==> src/rtl/pipe_run_ctrl.sv <==
// Run/halt/single-step sequencer and load-use hazard controller for the 5-stage pipeline.
// Also selects EX-stage operand forwarding and keeps debug cycle/stall counters.
module pipe_run_ctrl #(
    parameter int REG_ADDR_W = 5,
    parameter int CNT_W      = 32
) (
    input  logic                  clk,
    input  logic                  rst_n,
    input  logic                  run_req,
    input  logic                  halt_req,
    input  logic                  step_req,
    input  logic                  clr_cnt,
    input  logic [REG_ADDR_W-1:0] id_rs,
    input  logic [REG_ADDR_W-1:0] id_rt,
    input  logic                  id_uses_rt,
    input  logic [REG_ADDR_W-1:0] ex_rd,
    input  logic                  ex_wreg,
    input  logic                  ex_m2reg,
    input  logic [REG_ADDR_W-1:0] mem_rd,
    input  logic                  mem_wreg,
    input  logic                  mem_m2reg,
    output logic                  pc_en,
    output logic                  ifid_en,
    output logic                  idex_bubble,
    output logic [1:0]            fwd_a,
    output logic [1:0]            fwd_b,
    output logic                  running,
    output logic [CNT_W-1:0]      cycle_cnt,
    output logic [CNT_W-1:0]      stall_cnt
);

    typedef enum logic [1:0] {
        ST_HALT = 2'd0,
        ST_RUN  = 2'd1,
        ST_STEP = 2'd2
    } state_t;

    localparam logic [CNT_W-1:0] CNT_ONE = {{(CNT_W-1){1'b0}}, 1'b1};

    state_t                r_state;
    state_t                w_state_nxt;
    logic                  w_ex_load_dst;
    logic                  w_load_use;
    logic                  w_active;
    logic                  w_issue;
    logic [CNT_W-1:0]      r_cycle_cnt;
    logic [CNT_W-1:0]      r_stall_cnt;

    // EX wins over MEM; register 0 is hard-wired zero and never forwarded.
    function automatic logic [1:0] fwd_sel(
        input logic [REG_ADDR_W-1:0] src,
        input logic [REG_ADDR_W-1:0] e_rd,
        input logic                  e_wreg,
        input logic                  e_m2reg,
        input logic [REG_ADDR_W-1:0] m_rd,
        input logic                  m_wreg,
        input logic                  m_m2reg
    );
        logic [1:0] sel;
        sel = 2'b00;
        if (e_wreg && (e_rd != '0) && (e_rd == src) && !e_m2reg) begin
            sel = 2'b01;
        end else if (m_wreg && (m_rd != '0) && (m_rd == src)) begin
            sel = m_m2reg ? 2'b11 : 2'b10;
        end
        return sel;
    endfunction

    assign w_ex_load_dst = ex_wreg & ex_m2reg & (ex_rd != '0);
    assign w_load_use    = w_ex_load_dst &
                           ((ex_rd == id_rs) | (id_uses_rt & (ex_rd == id_rt)));

    assign fwd_a = fwd_sel(id_rs, ex_rd, ex_wreg, ex_m2reg, mem_rd, mem_wreg, mem_m2reg);
    assign fwd_b = id_uses_rt ?
                   fwd_sel(id_rt, ex_rd, ex_wreg, ex_m2reg, mem_rd, mem_wreg, mem_m2reg) :
                   2'b00;

    assign w_active    = (r_state != ST_HALT);
    assign w_issue     = w_active & ~w_load_use;
    assign running     = w_active;
    assign pc_en       = w_issue;
    assign ifid_en     = w_issue;
    assign idex_bubble = ~w_issue;
    assign cycle_cnt   = r_cycle_cnt;
    assign stall_cnt   = r_stall_cnt;

    always_ff @(posedge clk or negedge rst_n) begin
        if (!rst_n) begin
            r_state <= ST_HALT;
        end else begin
            r_state <= w_state_nxt;
        end
    end

    // A step only completes on a cycle that actually issues; stall cycles keep STEP.
    always_comb begin
        w_state_nxt = r_state;
        unique case (r_state)
            ST_HALT: begin
                if (halt_req) begin
                    w_state_nxt = ST_HALT;
                end else if (step_req) begin
                    w_state_nxt = ST_STEP;
                end else if (run_req) begin
                    w_state_nxt = ST_RUN;
                end
            end
            ST_RUN: begin
                if (halt_req) begin
                    w_state_nxt = ST_HALT;
                end
            end
            ST_STEP: begin
                if (halt_req || !w_load_use) begin
                    w_state_nxt = ST_HALT;
                end
            end
            default: w_state_nxt = ST_HALT;
        endcase
    end

    always_ff @(posedge clk or negedge rst_n) begin
        if (!rst_n) begin
            r_cycle_cnt <= '0;
            r_stall_cnt <= '0;
        end else if (clr_cnt) begin
            r_cycle_cnt <= '0;
            r_stall_cnt <= '0;
        end else if (w_active) begin
            r_cycle_cnt <= r_cycle_cnt + CNT_ONE;
            if (w_load_use) begin
                r_stall_cnt <= r_stall_cnt + CNT_ONE;
            end
        end
    end

endmodule
==> config.mk <==
export PLATFORM = ihp-sg13g2
export DESIGN_NAME = pipe_run_ctrl
export DESIGN_NICKNAME = d
export VERILOG_FILES = /design/src/rtl/pipe_run_ctrl.sv
export SDC_FILE = /design/constraint.sdc
export NUM_CORES = 1
export LEC_CHECK = 0
export BUFFER_PORTS_ARGS = -buffer_cell sg13g2_buf_2
export CAP_MARGIN = 20
export CORE_ASPECT_RATIO = 1.25
export CORE_MARGIN = 24
export CORE_UTILIZATION = 50
export CTS_BUF_LIST = sg13g2_buf_2
export DETAILED_ROUTE_END_ITERATION = 8
export PLACE_DENSITY = 0.77
export SLEW_MARGIN = 0
export SYNTH_ARGS = -nofsm -noshare
export SYNTH_HDL_FRONTEND = slang
export SYNTH_SLANG_ARGS = --single-unit
==> constraint.sdc <==
create_clock -name clk -period 1.69 [get_ports clk]
set_clock_uncertainty 0.2 [all_clocks]
set_input_delay 0 -clock clk [delete_from_list [all_inputs] [get_ports clk]]
set_output_delay 0 -clock clk [all_outputs]
set_load 0.01 [all_outputs]
==> results_dict.tcl, run 1 <==
set metrics [dict create \
    status "finished, violations left" \
    violations "max-fanout violations" \
    fin_crit_sh_pct 94.2 \
    tap_cells 0 \
    fanout_violations 1 \
    syn_to_final_growth_pct 23.8 \
    post-place-cells 591 \
    synth_seq_area_share_pct 44.7 \
    clk_path_buf_depth 2 \
    fin_nets 665 \
    postSynthAreaPerCell_um2 16.1 \
    p_leak_nw 348 \
    wl_metal2_mm 9.55 \
    antenna_cells 0 \
    antenna_found_initial 0 \
    slew_viol_final 0 \
    via_per_inst 5.91 \
    drt_pass1_iterations 4 \
    grt_usage_pct 7.81 \
    cellPowerDensity_nw_per_um2 324 \
    slowest_stage "dfrbpq_1" \
    grt_start_max_net_pins 17 \
    synth-seq-cells 66 \
    period_minus_slack_ns 1.59 \
    clk_latency_ns 0.32 \
    hpwl_mm 13.1 \
    crit_buf_inv 2 \
    wirelength_mm 16.3 \
    hold_class "primary input to output pin" \
    drv_cap 0 \
    port_buffers 102 \
    drtAntennaViolNets 0 \
    die_w_um 156 \
    finalNonFillerCells 646 \
    clk_pin_slew_ns 0.06 \
    wl_metal4_um 592 \
    ir_drop_uv 4790 \
    core_um2 13800 \
    end_kind "flip-flop" \
    hold_viol 0 \
    fin_ws_ns 0.0979 \
    drc 0 \
    final_area_um2 8960 \
    whs_ns 0.0385 \
    placed_area_um2 8420 \
    place_congestion 0.527 \
    setup_viol 0 \
    start_kind "flip-flop" \
    worst_slew_pin_slew_ns 0.305 \
    detail_route.wl_per_cell_um 25.2 \
    slowest_delay_ns 0.23 \
    crit_fanout 5 \
    grt_first_pass_wirelength_mm 25.3 \
    numCtsBuffers 17 \
    fin_tns_setup_ns 0 \
    io_pins 103 \
    postSynthCellCount 450 \
    worstSetupPathType "flip-flop to flip-flop" \
    clock-root-buffer "buf_2" \
    critical-path-top-delay-family "simple AND/OR/NAND/NOR gates" \
    layout-drive-gt1-share_pct 22.1 \
    clock_sinks 66 \
    fmax_mhz 628 \
    slew_headroom_pct 87.8 \
    die-area_um2 28400 \
    tritoncts "done" \
    crit_path_cell_trace "nand3_1 > nor3_2 > buf_2 > nand4_1 > buf_1 > nor4_1 > mux2_1" \
    die_h_um 183 \
    metal3_length_mm 6.08 \
    required_ns 1.70 \
    initialDrtViolationCount 194 \
    yosys_warnings 1 \
    htree_num_levels 4 \
    dp_slack_ns -0.0215 \
    grt_pass1_vias 3787 \
    rows 34 \
    synth_area_um2 7240 \
    arrival_ns 1.61 \
    syn-num-nets 481 \
    start_util_pct 52.4 \
    grt_remaining_overflow 0 \
    vias 3815 \
    ys_types 31 \
]
power breakdown:
group	internal [mW]	switching [mW]	total, mW
clock network	0.220	0.363	0.583
logic	0.0897	0.117	0.207
registers	2.11	0.00460	2.11
worst register-to-register path, delay by kind of cell (launching register included):
| kind | cells | stage delay (ns) |
|---|---|---|
| buf+inv | 2 | 0.27 |
| flops | 1 | 0.23 |
| simple gates | 4 | 0.58 |
| mux | 1 | 0.20 |
Yosys cell counts (all sizes together):
library cell  count  share of area [%]
nand3            12                1.5
dfrbpq           66                 45
nand3b            1               0.18
buf              25                3.0
and3              3               0.53
nand4            28                4.2
dlygate4sd2       3               0.60
or4               1               0.20
nand2            18                1.8
or3              15                2.7
xor2             26                5.2
xnor2            14                2.8
mux2             30                7.5
nor4             15                2.6
a21o              1               0.18
or2               5               0.63
nor2b            27                3.4
nor2             59                5.9
inv              20                1.5
nand2b            2               0.25
a21oi            18                2.3
and4              9                1.8
and2              7               0.88
nor3             27                3.5
a22oi             1               0.15
o21ai            17                2.1
repair_timing:
action / in CTS / in global routing
resized for setup: 0 / 3
setup endpoints to repair: 1 / 34
setup buffers: 0 / 14
cloned: 0 / 0
pin swaps: 1 / 9
endpoints found under the hold margin: 50 / 0
hold buffers: 10 / 0
through the flow:
step                      util (%)  power (mW)
after floorplan                  -        2.24
after global placement        60.9        2.33
after detailed placement      60.9        2.34
after CTS                     63.8        2.92
after global routing          64.9        3.00
final                         64.9        2.90
logic make-up (layout without fill, tap and decap cells):
| group | count (synthesis) | count (layout) | share of synthesized area (%) |
|---|---|---|---|
| XOR/XNOR | 40 | 40 | 8.02 |
| buffers and inverters | 48 | 244 | 5.14 |
| AND/OR/NAND/NOR | 229 | 229 | 30.0 |
| multiplexers | 30 | 30 | 7.52 |
| flip-flops | 66 | 66 | 44.7 |
| AO/OA/AOI/OAI | 37 | 37 | 4.71 |
routing by layer:
metal | share of wire, % | vias up | global-route usage, %
Metal2 | 59 | 1717 | 22.1
Metal3 | 37 | 104 | 10.4
Metal4 | 3.6 | 7 | 0
Metal1 | - | 1987 | -
Metal5 | 0.42 | - | 0
worst paths after layout:
check                         startpoint             to  slack, ns  cells after the start
hold reg to reg            cycle_cnt[31]  cycle_cnt[31]       0.13                      2
setup / recovery            stall_cnt[5]  stall_cnt[24]        0.1                      7
setup reg to reg            stall_cnt[5]  stall_cnt[24]        0.1                      7
hold / removal                id_uses_rt       fwd_b[0]       0.04                      3
max in group asynchronous          rst_n  cycle_cnt[14]       0.68                      4
min in group asynchronous          rst_n   stall_cnt[3]       0.06                      2
area by class of cell:
type                            instances  area (µm²)
Clock buffer                           17         154
Clock inverter                         14        76.2
Fill cell                             716        4860
Inverter                               20         109
Multi-Input combinational cell        336        3650
Sequential cell                        66        3230
Timing Repair Buffer                  193        1740
placed cells by master (no fill, tap or decap), drive strengths merged:
master,netlist,routed
xnor2,14,14
mux2,30,30
dfrbpq,66,66
nand3b,1,1
a22oi,1,1
nor2b,27,27
nand4,28,28
inv,20,34
and4,9,9
and3,3,3
nor3,27,27
nor2,59,59
a21o,1,1
a21oi,18,18
nand3,12,12
nor4,15,15
xor2,26,26
or2,5,5
or3,15,15
buf,25,200
nand2,18,18
or4,1,1
o21ai,17,17
dlygate4sd3,0,10
and2,7,7
nand2b,2,2
state kept, by name, summed over array words and instances (netlist names):
signal,flops
cycle_cnt,32
stall_cnt,32
r_state,2
Note: power is estimated with default switching activity, not from simulation.
==> run 2: changes to the inputs <==
CORE_UTILIZATION = 37   (was 50)
PLACE_DENSITY = 0.6   (was 0.77)
==> run 2 against run 1 <==
Net effect:
- the run still ends with max-fanout violations unresolved
- power grew 0.69%
- first-iteration DRC count grew 27%
- wire length grew 3.5%
- combinational power rose by 2%
- register-to-register slack hardly changed
- core utilization down 17 points
- global-route usage down 1.4 points
- largest cell class unchanged
- hold slack lost 0.0079 ns
- worst setup slack lost 0.034 ns
==> results_dict.tcl, run 2 (synthesis results as in run 1) <==
set metrics [dict create \
    tap_cells 0 \
    setup_viol 0 \
    slew_viol_final 0 \
    via_per_inst 5.79 \
    end_kind "flip-flop" \
    place_congestion 0.527 \
    drt_pass1_iterations 4 \
    r2r-start "stall_cnt[2]" \
    numCtsBuffers 17 \
    hold_depth 3 \
    clk_pin_slew_ns 0.06 \
    die-area_um2 35400 \
    clk_latency_ns 0.34 \
    final_core_util_pct 48.0 \
    final_common_cell "buf_2" \
    clock_sinks 66 \
    min_to "fwd_b[0]" \
    worst_slew_pin_slew_ns 0.290 \
    grt_remaining_overflow 0 \
    ir_drop_uv 6510 \
    clk_path_buf_depth 2 \
    hold_class "primary input to output pin" \
    area.sequential_um2 3230 \
    mostFrequentLayoutCells "129 x buf_2, 66 x dfrbpq_1, 64 x buf_1" \
    wirelength_mm 16.9 \
    fin_crit_sh_pct 96.2 \
    crit_fanout 8 \
    drv_cap 0 \
    arrival_ns 1.64 \
    final_area_um2 9050 \
    placed_area_um2 8430 \
    htree_num_levels 4 \
    drtAntennaViolNets 0 \
    io_pins 103 \
    r2r-end "stall_cnt[24]" \
    status "finished, violations left" \
    grt_first_pass_wirelength_mm 26.0 \
    clock-root-buffer "buf_2" \
    hold_viol 0 \
    multi_input_comb_area_um2 3720 \
    required_ns 1.71 \
    p_leak_nw 649 \
    hp-start "id_uses_rt" \
    port_buffers 102 \
    vias 3739 \
    hpwl_mm 13.3 \
    reg2regPathDepth 8 \
    drc 0 \
    period_minus_slack_ns 1.63 \
    antenna_cells 0 \
    rsz0062_at_grt "yes" \
    cellPowerDensity_nw_per_um2 323 \
    violations "max-fanout violations" \
    worstSetupPathType "primary input to flip-flop" \
    fanout_violations 1 \
    slew_headroom_pct 88.4 \
    core_um2 18900 \
    initialDrtViolationCount 246 \
    die_h_um 204 \
    grt_start_max_net_pins 17 \
    die_w_um 173 \
    grt_usage_pct 6.39 \
    layout-drive-gt1-share_pct 22.8 \
    fin_nets 665 \
    start_kind "primary input" \
    detail_route.wl_per_cell_um 26.1 \
    r2r_slack_ns 0.10 \
    grt_pass1_vias 3821 \
    rows 40 \
    start_util_pct 38.4 \
    tritoncts "done" \
    fmax_mhz 615 \
    antenna_found_initial 0 \
    syn_to_final_growth_pct 25.0 \
    fill_cells 1160 \
]
-- run 2: cell count changes in the layout (fill, tap and decap cells not counted), sizes merged --
cell	before	now
buf	200	198
dlygate4sd3	10	12
-- run 2: critical path, stage by stage --
cell,delay [ns]
dlygate4sd3_1,0.36
buf_2,0.10
nand2_1,0.05
a21oi_1,0.06
dlygate4sd3_1,0.39
nand2_2,0.09
buf_4,0.12
buf_2,0.12
nor4_1,0.14
mux2_1,0.20
-- run 2: how the worst max path moves through the flow --
stage,slack [ns],from,endpoint
after floorplan,0.18,stall_cnt[1],stall_cnt[21]
after global placement,0.08,stall_cnt[3],stall_cnt[17]
after detailed placement,0.02,stall_cnt[2],stall_cnt[17]
after CTS,0.006,ex_m2reg,stall_cnt[14]
after global routing,-0.02,stall_cnt[2],stall_cnt[24]
final,0.06,ex_m2reg,stall_cnt[3]
-- run 2: what timing repair did --
action | in CTS | in global routing
setup buffers | 0 | 10
endpoints found under the setup margin | 1 | 33
pin swaps | 1 | 7
hold buffers | 11 | 1
resized for setup | 0 | 11
endpoints found under the hold margin | 50 | 1
-- run 2: through the flow --
| stage | instances | setup WS, ns | TNS [ns] | total power [mW] | hold slack, ns |
|---|---|---|---|---|---|
| 2_1_floorplan | 450 | 0.185 | 0 | 2.24 | -0.142 |
| 3_3_place_gp | 593 | 0.0756 | 0 | 2.33 | -0.0739 |
| 3_5_place_dp | 593 | 0.0204 | 0 | 2.34 | -0.0680 |
| 4_1_cts | 635 | 0.00618 | 0 | 2.93 | 0.00967 |
| 5_1_grt | 646 | -0.0220 | -0.0377 | 3.03 | 0.0177 |
| 6_report | 646 | 0.0641 | 0 | 2.92 | 0.0306 |
-- run 2: layer usage --
layer | wire [µm] | vias up | track usage [%]
Metal4 | 251 | 0 | 0.0125
Metal5 | 0 | - | 0
Metal1 | - | 1989 | -
Metal2 | 9730 | 1709 | 17.1
Metal3 | 6880 | 41 | 9.34
-- run 2: cell type report --
cell class | instances | area share, %
flip-flops and latches | 66 | 35.7
multi-input cells | 336 | 41.1
inverters | 20 | 1.20
clock buffers | 17 | 1.70
repair buffers | 193 | 19.4
clock inverters | 14 | 0.842
-- run 2: power breakdown --
group          internal [mW]  switching (mW)
combinational         0.0905           0.120
sequential              2.10         0.00453
clock                  0.220           0.380
total                   2.41           0.505
==> run 3: changes to the inputs <==
==> constraint.sdc (replaced) <==
create_clock -name clk -period 1.69 [get_ports clk]
set_clock_uncertainty 0.2 [all_clocks]
set_input_delay 0.4225 -clock clk [delete_from_list [all_inputs] [get_ports clk]]
set_output_delay 0.4225 -clock clk [all_outputs]
set_load 0.01 [all_outputs]
==> run 3 against run 2 <==
Net effect:
- the flow finishes with violations (max-fanout violations, negative setup slack)
- critical endpoint is now ifid_en
- via count is 6.0% higher
- sequential share of layout area is 2.5 points lower
- global-route usage is 0.17 points higher
- largest cell class unchanged
- clock-buffer cell count stayed put
- fmax is 13% lower
==> results_dict.tcl, run 3 (synthesis results as in run 1) <==
set metrics [dict create \
    worstSetupPathType "primary input to output pin" \
    ir_drop_uv 4320 \
    crit_fanout 2 \
    area.sequential_um2 3230 \
    fin_nets 695 \
    die-area_um2 35400 \
    setup_viol 11 \
    crit_path_cell_trace "buf_2 > xor2_1 > nor3_2 > a22oi_1 > o21ai_1 > inv_1 > buf_2" \
    syn_to_final_growth_pct 34.2 \
    clk_latency_ns 0.33 \
    drv_cap 0 \
    fin_tns_setup_ns -0.992 \
    slowest_stage "o21ai_1" \
    antenna_cells 0 \
    start_kind "primary input" \
    topRoutingLayerUsed "Metal5" \
    place_congestion 0.523 \
    rows 40 \
    fill_cells 1086 \
    metal3_length_mm 6.91 \
    multi_input_comb_area_um2 3800 \
    antenna_found_initial 0 \
    hold_viol 0 \
    detail_route.wl_per_cell_um 26.5 \
    final_common_cell "buf_2" \
    violations "max-fanout violations, negative setup slack" \
    layout-drive-gt1-share_pct 24.4 \
    core_um2 18900 \
    end_kind "output pin" \
    period_minus_slack_ns 1.87 \
    slowest_delay_ns 0.18 \
    cpMostUsedCell "buf_2" \
    drt_pass1_iterations 4 \
    final_core_util_pct 51.5 \
    final_area_um2 9720 \
    tap_cells 0 \
    crit_buf_inv 3 \
    fmax_mhz 534 \
    arrival_ns 1.25 \
    dp_slack_ns -0.220 \
    clk_pin_slew_ns 0.07 \
    grt_start_max_net_pins 17 \
    cellPowerDensity_nw_per_um2 309 \
    placed_area_um2 8780 \
    wl_metal2_mm 10.2 \
    drc 0 \
    hpwl_mm 13.3 \
    clock_sinks 66 \
    slew_headroom_pct 90.6 \
    grt_remaining_overflow 0 \
    fin_crit_sh_pct 111 \
    required_ns 1.07 \
    io_pins 103 \
    htree_num_levels 4 \
    slew_viol_final 0 \
    via_per_inst 5.87 \
    start_util_pct 38.4 \
    hold_class "primary input to flip-flop" \
    tritoncts "done" \
    grt_first_pass_wirelength_mm 26.7 \
    fanout_violations 1 \
    mostFrequentLayoutCells "118 x buf_2, 97 x buf_1, 66 x dfrbpq_1" \
    clk_path_buf_depth 2 \
    worst_slew_pin_slew_ns 0.236 \
    die_h_um 204 \
    numCtsBuffers 17 \
    grt_pass1_vias 3878 \
    vias 3965 \
    fin_ws_ns -0.181 \
    whs_ns 0.0786 \
    rsz0062_at_grt "yes" \
    port_buffers 102 \
    clock-root-buffer "buf_2" \
    status "finished, violations left" \
    p_leak_nw 627 \
    critical-path-top-delay-family "compound AO/OA/AOI/OAI gates" \
    drtAntennaViolNets 0 \
    wl_metal4_um 793 \
    wirelength_mm 17.9 \
    grt_usage_pct 6.56 \
    die_w_um 173 \
    initialDrtViolationCount 213 \
]
==> run 3: cell types whose count changed in the layout (fill, tap and decap cells not counted), sizes merged <==
cell | before | now
dlygate4sd3 | 12 | 1
buf | 198 | 239
==> run 3: power by group <==
group          switching [mW]  internal (mW)
Combinational           0.139          0.142
Sequential            0.00347           2.10
Clock                   0.398          0.221
==> run 3: final cells by class <==
type / count / area share [%]
Inverter: 20 / 1.12
Clock inverter: 14 / 0.784
Timing Repair Buffer: 223 / 24.2
Multi-Input combinational cell: 336 / 39.1
Sequential cell: 66 / 33.3
Clock buffer: 17 / 1.59
==> run 3: path summary, 6_finish.rpt <==
path / from / endpoint / slack [ns] / cells after the start
max: id_rt[1] / ifid_en / -0.18 / 7
min: step_req / r_state[1] / 0.08 / 3
max reg2reg: stall_cnt[13] / stall_cnt[30] / 0.09 / 7
min reg2reg: r_state[1] / r_state[0] / 0.13 / 1
max in group asynchronous: rst_n / cycle_cnt[16] / 0.74 / 3
min in group asynchronous: rst_n / cycle_cnt[19] / 0.16 / 1
==> run 3: what timing repair did <==
item | CTS | global route
hold buffers | 0 | 1
gates resized for setup | 25 | 20
cloned | 0 | 0
setup buffers | 7 | 11
pin swaps | 23 | 24
setup endpoints to repair | 7 | 52
hold endpoints to repair | 0 | 1
==> run 3: layer usage <==
| layer | track usage, % | vias to the layer above |
|---|---|---|
| Metal1 | - | 2055 |
| Metal2 | 17.6 | 1813 |
| Metal3 | 9.32 | 95 |
| Metal4 | 0.287 | 2 |
| Metal5 | 0 | - |
==> run 3: stage by stage <==
step | total power, mW | std cells
5_1_grt | 3.12 | 676
3_3_place_gp | 2.36 | 626
6_report | 3.01 | 676
2_1_floorplan | 2.24 | 450
4_1_cts | 3.00 | 665
3_5_place_dp | 2.36 | 627
==> run 3: worst register-to-register path, delay by kind of cell, from the launching register on <==
family / cells / stage delay [ns]
buffers and inverters: 2 / 0.25
DFF: 1 / 0.25
muxes: 1 / 0.17
and+or+nand+nor: 4 / 0.62
